### src/rtl/clk_period_meter.sv
// Measures high time, low time and period of a slow asynchronous square wave in clk cycles,
// with frequency-lock and loss-of-signal indication.
`timescale 1ns/1ps
module clk_period_meter #(
    parameter int CNT_W       = 20,
    parameter int EXPECT_HALF = 250000,
    parameter int TOL         = 16,
    parameter int LOCK_COUNT  = 4,
    parameter int TIMEOUT     = 1000000
) (
    input  logic             clk,
    input  logic             rst_n,
    input  logic             sig_in,
    output logic [CNT_W-1:0] high_time,
    output logic [CNT_W-1:0] low_time,
    output logic [CNT_W:0]   period,
    output logic             meas_valid,
    output logic             period_valid,
    output logic             locked,
    output logic             timeout
);

    localparam int LC_W = $clog2(LOCK_COUNT + 1);
    localparam logic [CNT_W-1:0] EXP_V    = CNT_W'(EXPECT_HALF);
    localparam logic [CNT_W-1:0] TOL_V    = CNT_W'(TOL);
    localparam logic [CNT_W-1:0] TO_LAST  = CNT_W'(TIMEOUT - 1);
    localparam logic [CNT_W-1:0] CNT_MAX  = '1;
    localparam logic [LC_W-1:0]  LOCK_MAX = LC_W'(LOCK_COUNT);

    typedef enum logic [1:0] {S_IDLE, S_ARMED, S_TIMEOUT} state_t;

    state_t            state, state_next;
    logic              sig_meta, sig_s, sig_d;
    logic              edge_det;
    logic              timeout_hit;
    logic              capture;
    logic              enter_timeout;
    logic              high_seen;
    logic [CNT_W-1:0]  cnt;
    logic [CNT_W-1:0]  half;
    logic [LC_W-1:0]   lock_cnt;
    logic [LC_W-1:0]   lock_next;

    // Half-period within tolerance; the difference is formed one bit wider so it cannot wrap.
    function automatic logic in_tol(input logic [CNT_W-1:0] h);
        logic signed [CNT_W:0] diff;
        diff = $signed({1'b0, h}) - $signed({1'b0, EXP_V});
        if (diff < 0) diff = -diff;
        return diff <= $signed({1'b0, TOL_V});
    endfunction

    function automatic logic [LC_W-1:0] sat_inc(input logic [LC_W-1:0] v);
        return (v == LOCK_MAX) ? v : v + 1'b1;
    endfunction

    // Synchronizer and edge detect
    always_ff @(posedge clk) begin
        if (!rst_n) begin
            sig_meta <= 1'b0;
            sig_s    <= 1'b0;
            sig_d    <= 1'b0;
        end else begin
            sig_meta <= sig_in;
            sig_s    <= sig_meta;
            sig_d    <= sig_s;
        end
    end

    assign edge_det    = sig_s ^ sig_d;
    assign half        = cnt + 1'b1;
    assign timeout_hit = (cnt == TO_LAST) && !edge_det;
    assign lock_next   = sat_inc(lock_cnt);

    always_ff @(posedge clk) begin
        if (!rst_n) state <= S_IDLE;
        else        state <= state_next;
    end

    always_comb begin
        state_next    = state;
        capture       = 1'b0;
        enter_timeout = 1'b0;
        case (state)
            S_IDLE: begin
                if (edge_det) begin
                    state_next = S_ARMED;
                end else if (timeout_hit) begin
                    state_next    = S_TIMEOUT;
                    enter_timeout = 1'b1;
                end
            end
            S_ARMED: begin
                if (edge_det) begin
                    capture = 1'b1;
                end else if (timeout_hit) begin
                    state_next    = S_TIMEOUT;
                    enter_timeout = 1'b1;
                end
            end
            S_TIMEOUT: begin
                if (edge_det) state_next = S_ARMED;
            end
            default: state_next = S_IDLE;
        endcase
    end

    // Counter, capture registers and lock tracking
    always_ff @(posedge clk) begin
        if (!rst_n) begin
            cnt          <= '0;
            high_time    <= '0;
            low_time     <= '0;
            period       <= '0;
            meas_valid   <= 1'b0;
            period_valid <= 1'b0;
            locked       <= 1'b0;
            timeout      <= 1'b0;
            high_seen    <= 1'b0;
            lock_cnt     <= '0;
        end else begin
            meas_valid   <= 1'b0;
            period_valid <= 1'b0;
            // Saturate so a dead input parked in TIMEOUT never wraps back into range.
            if (edge_det)            cnt <= '0;
            else if (cnt != CNT_MAX) cnt <= cnt + 1'b1;

            if (capture) begin
                meas_valid <= 1'b1;
                timeout    <= 1'b0;
                if (!sig_s) begin
                    high_time <= half;
                    high_seen <= 1'b1;
                end else begin
                    low_time <= half;
                    if (high_seen) begin
                        period       <= {1'b0, high_time} + {1'b0, half};
                        period_valid <= 1'b1;
                    end
                end
                if (in_tol(half)) begin
                    lock_cnt <= lock_next;
                    locked   <= (lock_next == LOCK_MAX);
                end else begin
                    lock_cnt <= '0;
                    locked   <= 1'b0;
                end
            end

            if (enter_timeout) begin
                timeout   <= 1'b1;
                locked    <= 1'b0;
                lock_cnt  <= '0;
                high_seen <= 1'b0;
            end
        end
    end

endmodule
### config.mk
export PLATFORM = ihp-sg13g2
export DESIGN_NAME = clk_period_meter
export DESIGN_NICKNAME = d
export VERILOG_FILES = /design/src/rtl/clk_period_meter.sv
export SDC_FILE = /design/constraint.sdc
export NUM_CORES = 1
export LEC_CHECK = 0
export ABC_CLOCK_PERIOD_IN_PS = 1950
export BUFFER_PORTS_ARGS = -buffer_cell sg13g2_buf_2
export CELL_PAD_IN_SITES_DETAIL_PLACEMENT = 1
export CELL_PAD_IN_SITES_GLOBAL_PLACEMENT = 1
export CORE_MARGIN = 18
export CORE_UTILIZATION = 36
export DETAILED_ROUTE_END_ITERATION = 10
export GPL_ROUTABILITY_DRIVEN = 0
export PLACE_DENSITY = 0.65
export SLEW_MARGIN = 20
export SYNTH_ARGS = -nofsm -noshare
export SYNTH_HDL_FRONTEND = slang
export SYNTH_SLANG_ARGS = --single-unit
### constraint.sdc
create_clock -name clk -period 1.95 [get_ports clk]
set_input_delay 0.39 -clock clk [delete_from_list [all_inputs] [get_ports clk]]
set_output_delay 0.39 -clock clk [all_outputs]
set_load 0.005 [all_outputs]
-- Yosys cells after proc, flatten, opt, wreduce, memory -nomap -nowiden
Index checks and enable logic that the tools add are counted.
- register bits: 94
- input port bits: 3
- output and inout bits: 65
- word-level logic and storage cells: 64
- equal/unequal tests: 8
- bitwise gates (word level): 3
- $lt $le $gt $ge: 2
- multiplexer cells: 20
- reductions and logical operators: 12
- $add $sub $neg: 5
- operators with widths (cell ; count):
    $mux 21 ; 3
    $add 20x20->21 ; 1
    $le 21x6->1 const B ; 1
    $lt 21x1->1 const B ; 1
    $neg 21->21 ; 1
    $sub 20x18->21 const B ; 1
    $add 20x1->20 const B ; 1
    $eq 20x20->1 const B ; 1
    $ne 20x20->1 const B ; 1
    $mux 1 ; 10
    $mux 2 ; 4
    $eq 3x3->1 const B ; 2
    $mux 3 ; 2
    $pmux 2 s3 ; 1
    $reduce_and 2->1 ; 3
    $reduce_and 3->1 ; 2
    $reduce_or 2->1 ; 3
    $ne 2x2->1 const B ; 2
    $add 3x1->3 const B ; 1
    $eq 2x1->1 const B ; 1
    $eq 2x2->1 const B ; 1
    $logic_not 2->1 ; 1
    $not 1->1 ; 2
    $reduce_bool 2->1 ; 1
    other kinds (3) ; 3

-- Longest topological paths before layout
Gate-level depths: netlist of the first run.
- word-level depth: 8
- gate-level depth with buffers: 17
- mapped depth without buffers: 12

-- Worst setup path before layout of the first run
OpenSTA, ideal clock, no wires.
- kind: reg2reg
- from: register cnt[11]
- to: register lock_cnt[0]
- setup slack: -0.225 ns
- data arrival time: 2.048 ns
- setup time: 0.127 ns
- required time: 1.823 ns
- buffers on the path: 2
- cell stages (with the launch flop): 15
- period minus slack after synthesis: 2.175 ns
- path through: dfrbpq_1 buf_16 and4_1 buf_8 nand4_1 nor3_2 nand4_1 xnor2_1 or2_1 a221oi_1 nor4_2 o21ai_1 nor3_2 nand3b_1 a21oi_1
- longest elaborated chain between the ends: 8
- elaborated cells on any way between the ends: 15
- those cells by class: add/sub (3); order compare (2); eq/ne (1); mux (7); reduce/logical (2)
- ends and longest elaborated chain (element ; RTL line ; text):
    from (decl) ; 39 ; logic [CNT_W-1:0] cnt;
    from (signal assigned) ; 125 ; else if (cnt != CNT_MAX) cnt <= cnt + 1'b1;
    $add 20x1->20 ; 70 ; assign half = cnt + 1'b1;
    $sub 20x18->21 ; 47 ; diff = $signed({1'b0, h}) - $signed({1'b0, EXP_V});
    $neg 21->21 or $lt 21x1->1 (tied branches) ; 48 ; if (diff < 0) diff = -diff;
    $mux 21 ; 48 ;
    $mux 21 ; 127 ; if (capture) begin
    $mux 21 ; 109 ; if (!rst_n) begin
    $le 21x6->1 ; 49 ; return diff <= $signed({1'b0, TOL_V});
    $mux 3 ; 140 ; if (in_tol(half)) begin
    to (signal assigned) ; 141 ; lock_cnt <= lock_next;
    to (decl) ; 41 ; logic [LC_W-1:0] lock_cnt;
Parallel ways exist; a longest one is shown, timed or not. The select of a mux whose other input is x is not followed.
A chain may end at the register's enable or synchronous reset.

-- Worst setup path after layout of the first run
- from: register cnt[11]
- to: register cnt[19]
- longest elaborated chain between the ends: 1
- elaborated cells on any way between the ends: 2
- those cells by class: add/sub (1); eq/ne (1)
- ends and longest elaborated chain (element ; RTL line):
    $add 20x1->20 or $ne 20x20->1 (tied branches) ; 125
Parallel ways exist; a longest one is shown, timed or not.

==> flow_metrics.tcl, run 1 <==
set metrics [dict create \
    setup_slack_ns -0.319 \
    nNetsFinal 1193 \
    htreeDepth 4 \
    vias 6729 \
    dp_slack_ns -0.316 \
    p_switching_uw 759 \
    syn2layout_area_growth_pct 34.0 \
    setup-violations-final 18 \
    p_int_mw 3.98 \
    critPathRequiredTime_ns 2.12 \
    finalInstanceArea_um2 15200 \
    synth.most_common_cell "nor2_1" \
    cp_num_buf_inv 17 \
    routedWlPerCell_um 26.5 \
    synth_ff_type "dfrbpq_1" \
    cts.path.max_buffers 2 \
    combPwrFrac 0.027 \
    path_cells "and4_2 -> nand4_1 -> buf_2 -> nor3_2 -> nand4_1 -> buf_1 -> buf_1 -> buf_1 -> buf_1 -> buf_1 -> buf_1 -> buf_1 -> buf_1 -> buf_2 -> buf_2 -> buf_1 -> buf_1 -> buf_1 -> buf_1 -> buf_2 -> buf_2 -> a21oi_2" \
    worst_setup_path_end_kind "register" \
    cp-start-kind "register" \
    drt-pass1-iter-count 5 \
    synth_top_cell_by_area "dfrbpq_1" \
    clk_pin_slew_ns 0.03 \
    die_area_um2 45500 \
    fillers 2274 \
    yosysWarnings 1 \
    fin_crit_ns 2.27 \
    track_usage 0.0949 \
    tightest_slew_ns 0.381 \
    drv_cap 0 \
    path_class "reg -> reg" \
    hold_viol 0 \
    slowest_delay_ns 0.21 \
    worstPathMaxFanout 2 \
    cts.sinks 94 \
    critPathArrivalTime_ns 2.44 \
    drv_fanout 1 \
    start_util 0.368 \
    drive_above_1_share 0.146 \
    remaining_drc_errors 0 \
    grt_overflow_total 0 \
    violations "fanout limit, setup timing" \
    antenna_found_initial 0 \
    status "finished with violations" \
    clk_latency_ns 0.30 \
    ant_nets 0 \
    final_max_slew_viol_count 0 \
    routed_wl_mm 31.9 \
    final.setup.tns_ns -4.03 \
    crit_family "buffers and inverters" \
    synthCells 799 \
    synth_area_per_cell_um2 14.2 \
    cts_root_buf "buf_8" \
    grt_pass1_wl_mm 49.3 \
    max_clock_freq_mhz 441 \
    core_area_um2 30700 \
    ys_types 34 \
    taps 0 \
    cellPowerDensity_nw_per_um2 313 \
    fp-row-count 46 \
    place_area_um2 13500 \
    p_seq_frac 0.559 \
    dpl.hpwl_mm 24.8 \
    fp.dieH_um 213 \
    die_w_um 213 \
    cts-buffers-inserted 17 \
    grt_setup_unrepaired "yes" \
    vdd_drop_max_v 0.0176 \
    cts_tree "done" \
    synth_commonest_cells "nor2_1, dfrbpq_1, nand2_1, o21ai_1, a21oi_1" \
    drt_iter0_drc 396 \
    hp-class "in -> reg" \
    yosysSeqAreaShare 0.407 \
    vias_per_cell 5.60 \
    portBuffers 67 \
    n_antenna_cell 0 \
    clockPowerShare 0.414 \
    syn-cell-area_um2 11300 \
    p_sw_frac 0.160 \
    synth_top_area_frac 0.407 \
    finClkSkew_ns 0.00550 \
    synth.area.top_cells "dfrbpq_1, o21ai_1, nor2_1" \
    p_leak_nw 914 \
    slew_headroom 0.848 \
    holdBufCountCts 0 \
    grt_pass1_vias 7085 \
    grt_max_degree 17 \
    io-pin-count 68 \
    finalCritPeriodShare 1.16 \
    crit_top_cell "buf_1" \
    slowest_stage "and4_2" \
    synth-seq-cells 94 \
]
metal layers:
layer   track usage  part of all wire  wire length (µm)
Metal2        0.245              0.54             17300
Metal3        0.143              0.43             13700
Metal4      0.00234             0.029               935
Metal5            0           0.00022                 7
repair_timing:
| action | in CTS | in global routing |
|---|---|---|
| pin swaps | 49 | 29 |
| setup buffers | 53 | 17 |
| cloned | 0 | 0 |
| gates resized for setup | 36 | 23 |
| setup endpoints to repair | 16 | 20 |
path summary, 6_finish.rpt:
path	startpoint	endpoint	cells past startpoint	slack, ns
worst max register to register	cnt[11]	cnt[19]	22	-0.32
worst min register to register	sig_meta	sig_s	1	0.26
worst min-delay path	sig_in	sig_meta	2	0.24
worst max-delay path	cnt[11]	cnt[19]	22	-0.32
power by group through the flow:
stage / sequential, mW / clock (mW) / combinational, mW
5_1_grt: 2.65 / 2.08 / 0.146
3_3_place_gp: 2.67 / 0 / 0.119
6_report: 2.65 / 1.96 / 0.128
4_1_cts: 2.65 / 2.00 / 0.123
3_5_place_dp: 2.67 / 0 / 0.121
2_1_floorplan: 2.67 / 0 / 0.0861
metrics by stage:
stage	util	power, mW	cells	hold WS, ns
6_report	0.493	4.74	1202	0.240
5_1_grt	0.493	4.88	1202	0.209
4_1_cts	0.487	4.77	1186	0.209
3_5_place_dp	0.441	2.79	1103	0.256
3_3_place_gp	0.441	2.79	1103	0.257
2_1_floorplan	-	2.75	892	0.249
layout make-up:
type | count | area [µm²] | share of cell area
Tie cell | 94 | 682 | 0.0450
Sequential cell | 94 | 4620 | 0.305
Inverter | 25 | 136 | 0.00898
Clock buffer | 29 | 836 | 0.0552
Timing Repair Buffer | 351 | 2820 | 0.186
Clock inverter | 2 | 10.9 | 0.000718
Multi-Input combinational cell | 607 | 6050 | 0.399
cells by family after synthesis:
kind of cell | share of synthesized area
other cells | 0.000642
flops | 0.407
simple gates | 0.269
mux | 0.00160
xor+xnor | 0.0809
buf+inv | 0.0757
compound gates | 0.165
layout by cell type, fill, tap and decap left out, drive strengths merged:
master and instances:
buf 380, tiehi 94, or3 4, a21oi 74, nor4 11, inv 27, or2 17, mux2 1
and2 18, nand2b 14, xor2 12, a21o 9, xnor2 51, nor3 33, dfrbpq 94, and4 7
or4 1, and3 9, nor2 104, nand3 22, nand2 86, nand3b 5, o21ai 84, nand4 14
nor2b 6, a22oi 13, a221oi 12
registers in the layout, indices dropped and copies added, names as in the netlist:
| signal | count |
|---|---|
| timeout | 1 |
| sig_meta | 1 |
| state | 2 |
| cnt | 20 |
| high_seen | 1 |
| period | 21 |
| sig_s | 1 |
| lock_cnt | 3 |
| sig_d | 1 |
| meas_valid | 1 |
| locked | 1 |
| low_time | 20 |
| high_time | 20 |
| period_valid | 1 |
Power figures use the tool's default switching activity.
==> inputs of run 2 (changes only) <==
--- a/config.mk
+++ b/config.mk
@@ -5,7 +5,7 @@
 export SDC_FILE = /design/constraint.sdc
 export NUM_CORES = 1
 export LEC_CHECK = 0
-export ABC_CLOCK_PERIOD_IN_PS = 1950
+export ABC_CLOCK_PERIOD_IN_PS = 2930
 export BUFFER_PORTS_ARGS = -buffer_cell sg13g2_buf_2
 export CELL_PAD_IN_SITES_DETAIL_PLACEMENT = 1
 export CELL_PAD_IN_SITES_GLOBAL_PLACEMENT = 1
@@ -13,7 +13,8 @@
 export CORE_UTILIZATION = 36
 export DETAILED_ROUTE_END_ITERATION = 10
 export GPL_ROUTABILITY_DRIVEN = 0
-export PLACE_DENSITY = 0.65
+export PLACE_DENSITY = 0.62
+export SKIP_CTS_REPAIR_TIMING = 1
 export SLEW_MARGIN = 20
 export SYNTH_ARGS = -nofsm -noshare
 export SYNTH_HDL_FRONTEND = slang
==> constraint.sdc (replaced) <==
create_clock -name clk -period 2.93 [get_ports clk]
set_input_delay 0.586 -clock clk [delete_from_list [all_inputs] [get_ports clk]]
set_output_delay 0.586 -clock clk [all_outputs]
set_load 0.005 [all_outputs]
==> run 2 against run 1 <==
Compared with the run above: the flow finishes with violations (fanout limit); global-route usage is 1.1 points lower; maximum frequency decreased by 13%; design area down 13%; power fell by 35%; cell count down 19%; register-to-register slack better by 0.65 ns; clock power shrank 37%; via count shrank 12%; critical path type unchanged; largest cell class unchanged.
==> flow_metrics.tcl, run 2 (synthesis gave the netlist of run 1 again) <==
set metrics [dict create \
    dpl.hpwl_mm 22.4 \
    holdWs_ns 0.262 \
    hp-class "reg -> reg" \
    cts.path.max_buffers 2 \
    clockPowerShare 0.400 \
    fin_crit_ns 2.60 \
    clk_latency_ns 0.30 \
    antenna_found_initial 0 \
    routed_wl_mm 28.0 \
    drive_above_1_share 0.0942 \
    die_area_um2 45500 \
    cts.sinks 94 \
    slew_headroom 0.763 \
    total_power_mw 3.07 \
    fp.dieH_um 213 \
    htreeDepth 4 \
    slowest_delay_ns 0.29 \
    utilization 0.428 \
    crit_top_cell "a221oi_1" \
    largest_register "period" \
    dp_slack_ns 0.134 \
    hold_viol 0 \
    grt_setup_unrepaired "no" \
    drt-pass1-iter-count 4 \
    track_usage 0.0836 \
    final.setup.tns_ns 0 \
    final_cell_mix "nor2_1, dfrbpq_1, tiehi" \
    drt_iter0_drc 311 \
    violations "fanout limit" \
    io-pin-count 68 \
    setup-violations-final 0 \
    combPwrFrac 0.025 \
    place_area_um2 12400 \
    core_area_um2 30700 \
    setup_slack_ns 0.331 \
    drv_cap 0 \
    portBuffers 67 \
    p_leak_nw 1050 \
    nNetsFinal 980 \
    p_seq_frac 0.575 \
    grt_max_degree 17 \
    status "finished with violations" \
    fp-row-count 46 \
    ant_nets 0 \
    final_common_cell "nor2_1" \
    routedWlPerCell_um 28.6 \
    crit_family "compound AO/OA/AOI/OAI gates" \
    cellPowerDensity_nw_per_um2 233 \
    tightest_slew_ns 0.595 \
    grt_pass1_vias 6257 \
    path_cells "buf_1 -> o21ai_1 -> a221oi_1 -> buf_2 -> o21ai_1 -> a21o_1 -> a221oi_1 -> a22oi_1 -> or2_1 -> nor4_1 -> a221oi_1 -> nor4_1 -> xnor2_1 -> a21oi_1" \
    instances_no_fill 977 \
    p_switching_uw 469 \
    vias_per_cell 6.03 \
    die_w_um 213 \
    critPathRequiredTime_ns 3.10 \
    finalCritPeriodShare 0.887 \
    final_max_slew_viol_count 0 \
    start_util 0.368 \
    remaining_drc_errors 0 \
    max_clock_freq_mhz 385 \
    grt_overflow_total 0 \
    path_class "reg -> reg" \
    cts-buffers-inserted 17 \
    worst_setup_path_end_kind "register" \
    slowest_stage "nor4_1" \
    cts_tree "done" \
    cp_num_buf_inv 2 \
    grt_pass1_wl_mm 43.2 \
    finalInstanceArea_um2 13100 \
    largest_register_ffs 21 \
    n_antenna_cell 0 \
    vdd_drop_max_v 0.00369 \
    cp-start-kind "register" \
    place_inst 956 \
    clk_pin_slew_ns 0.03 \
    cts_root_buf "buf_8" \
    critPathArrivalTime_ns 2.77 \
    worstPathMaxFanout 7 \
    syn2layout_area_growth_pct 16.3 \
    p_int_mw 2.59 \
    vias 5888 \
    drv_fanout 1 \
    finClkSkew_ns 0.00580 \
    taps 0 \
    p_sw_frac 0.153 \
]
==> run 2: cell types whose count changed in the layout (fill, tap and decap cells not counted), sizes merged <==
cell and change:
buf -225
==> run 2: final timing paths <==
kind | from | endpoint | slack [ns] | depth (start not counted)
worst max-delay path | cnt[0] | period[10] | 0.33 | 14
worst min register to register | sig_meta | sig_s | 0.26 | 1
worst min-delay path | sig_meta | sig_s | 0.26 | 1
worst max register to register | cnt[0] | period[10] | 0.33 | 14
==> run 2: power groups by stage <==
stage,logic [mW],registers (mW),clock network [mW]
finish,0.0780,1.76,1.23
global route,0.0893,1.76,1.31
CTS,0.0767,1.76,1.26
detailed placement,0.0760,1.78,0
global placement,0.0747,1.78,0
floorplan,0.0562,1.77,0
==> run 2: routing by layer <==
metal | track usage | wire length (µm) | up-vias
Metal1 | - | - | 3060
Metal5 | 0 | 58 | -
Metal2 | 0.202 | 14400 | 2726
Metal4 | 0.00127 | 589 | 4
Metal3 | 0.138 | 13000 | 98
==> run 2: final cells by class <==
| cell class | instances | area (µm²) |
|---|---|---|
| Clock buffer | 17 | 749 |
| Clock inverter | 2 | 10.9 |
| Fill cell | 2263 | 17600 |
| Inverter | 25 | 136 |
| Multi-Input combinational cell | 607 | 5840 |
| Sequential cell | 94 | 4600 |
| Tie cell | 94 | 682 |
| Timing Repair Buffer | 138 | 1120 |
==> inputs of run 3 (changes only) <==
--- a/config.mk
+++ b/config.mk
@@ -10,10 +10,11 @@
 export CELL_PAD_IN_SITES_DETAIL_PLACEMENT = 1
 export CELL_PAD_IN_SITES_GLOBAL_PLACEMENT = 1
 export CORE_MARGIN = 18
-export CORE_UTILIZATION = 36
+export CORE_UTILIZATION = 51
+export CTS_CLUSTER_SIZE = 5
 export DETAILED_ROUTE_END_ITERATION = 10
 export GPL_ROUTABILITY_DRIVEN = 0
-export PLACE_DENSITY = 0.62
+export PLACE_DENSITY = 0.85
 export SKIP_CTS_REPAIR_TIMING = 1
 export SLEW_MARGIN = 20
 export SYNTH_ARGS = -nofsm -noshare
==> run 3 against run 2 <==
Compared with the run above: worst setup slack got worse by 0.10 ns; wire length shrank 2.7%; clock skew increased by 0.015 ns; die area is 25% lower; first-iteration DRC count grew 33%; critical path depth did not move; hold slack better by 0.0060 ns; clock power about the same; largest cell class unchanged; sequential share of layout area barely moved; the flow still finishes with violations (fanout limit); global-route usage increased by 2.6 points; register-to-register slack lost 0.10 ns.
==> flow_metrics.tcl, run 3 (synthesis gave the netlist of run 1 again) <==
set metrics [dict create \
    final.setup.tns_ns 0 \
    grt_max_degree 17 \
    portBuffers 67 \
    final_max_slew_viol_count 0 \
    vias_per_cell 6.19 \
    core_area_um2 21900 \
    place_area_um2 12300 \
    syn2layout_area_growth_pct 16.2 \
    cellPowerDensity_nw_per_um2 233 \
    start_util 0.517 \
    combPwrFrac 0.026 \
    cp-start-kind "register" \
    taps 0 \
    reg2reg_depth 14 \
    p_switching_uw 464 \
    path_class "reg -> reg" \
    grt_pass1_vias 6369 \
    finClkSkew_ns 0.0205 \
    hp-start "sig_meta" \
    r2r_end "period[10]" \
    drv_fanout 1 \
    grt_overflow_total 0 \
    finalCritPeriodShare 0.921 \
    vdd_drop_max_v 0.00721 \
    largest_register_ffs 21 \
    ant_nets 0 \
    track_usage 0.110 \
    final_common_cell "nor2_1" \
    slew_headroom 0.756 \
    setup-violations-final 0 \
    clockPowerShare 0.399 \
    clk_latency_ns 0.31 \
    critPathRequiredTime_ns 3.12 \
    status "finished with violations" \
    finalInstanceArea_um2 13100 \
    grt_setup_unrepaired "no" \
    grt_pass1_wl_mm 43.0 \
    htreeDepth 4 \
    slowest_stage "nor4_1" \
    fin_crit_ns 2.70 \
    holdPathEnd "sig_s" \
    n_antenna_cell 0 \
    worstPathMaxFanout 8 \
    max_clock_freq_mhz 371 \
    drt-pass1-iter-count 5 \
    slowest_delay_ns 0.35 \
    tightest_slew_ns 0.612 \
    die_w_um 185 \
    cts-buffers-inserted 17 \
    drt_iter0_drc 413 \
    routedWlPerCell_um 27.9 \
    violations "fanout limit" \
    reg2reg_from "cnt[0]" \
    r2r_setup_slack_ns 0.23 \
    clk_pin_slew_ns 0.03 \
    fp.dieH_um 185 \
    drv_cap 0 \
    cts.sinks 94 \
    utilization 0.601 \
    path_cells "buf_1 -> o21ai_1 -> a221oi_1 -> buf_2 -> o21ai_1 -> a21o_1 -> a221oi_1 -> a22oi_1 -> or2_1 -> nor4_1 -> a21oi_1 -> nor4_1 -> xnor2_1 -> a21oi_1" \
    cts_root_buf "buf_8" \
    nNetsFinal 978 \
    largest_register "period" \
    p_sw_frac 0.152 \
    fp-row-count 39 \
    p_seq_frac 0.575 \
    drive_above_1_share 0.0954 \
    dpl.hpwl_mm 21.3 \
    worst_setup_path_end_kind "register" \
    cts_tree "done" \
    hp-class "reg -> reg" \
    critPathLaunch "cnt[0]" \
    remaining_drc_errors 0 \
    hold_viol 0 \
    antenna_found_initial 0 \
    critPathArrivalTime_ns 2.89 \
    p_leak_nw 503 \
    routed_wl_mm 27.2 \
    die_area_um2 34200 \
    p_int_mw 2.60 \
    final_cell_mix "nor2_1, dfrbpq_1, tiehi" \
    whs_path_depth 1 \
    cts.path.max_buffers 2 \
    io-pin-count 68 \
    vias 6032 \
]
## run 3: final cells by class
cell class,instances,area (µm²)
inverter,25,136
clock inverter,2,10.9
sequential,94,4600
clock buffer,17,749
fill,1553,8720
multi-input combinational,607,5840
timing repair buffer,136,1120
tie,94,682
## run 3: per-stage QoR
| step | instances | hold WS, ns | worst slack [ns] | total power [mW] |
|---|---|---|---|---|
| floorplan | 892 | 0.249 | 0.755 | 1.83 |
| global placement | 952 | 0.251 | 0.356 | 1.85 |
| detailed placement | 952 | 0.258 | 0.176 | 1.85 |
| CTS | 971 | 0.269 | 0.113 | 3.08 |
| global route | 975 | 0.299 | 0.0130 | 3.15 |
| finish | 975 | 0.268 | 0.231 | 3.06 |
## run 3: worst max path at each step
stage	depth (start not counted)	slack, ns	end
after floorplan	14	0.76	lock_cnt[0]
after global placement	13	0.36	period[20]
after detailed placement	13	0.18	period[10]
after CTS	13	0.11	period[10]
after global routing	14	0.01	period[20]
final	14	0.23	period[10]
## run 3: routing by layer
metal	GRT usage	wire, µm
Metal2	0.277	14500
Metal3	0.173	12000
Metal4	0	737
Metal5	0	0
## run 3: power groups by stage
stage,combinational [mW],sequential (mW),clock [mW]
floorplan,0.0562,1.77,0
global placement,0.0728,1.78,0
detailed placement,0.0755,1.78,0
CTS,0.0762,1.76,1.24
global route,0.0898,1.76,1.30
finish,0.0789,1.76,1.22
## run 3: critical path: cells and delay by family, from the launching register on
family	cells	cell delay, ns
XOR/XNOR	1	0.15
flip-flops	1	0.23
AND/OR/NAND/NOR	3	0.70
AO/OA/AOI/OAI	8	1.18
buffers and inverters	2	0.34
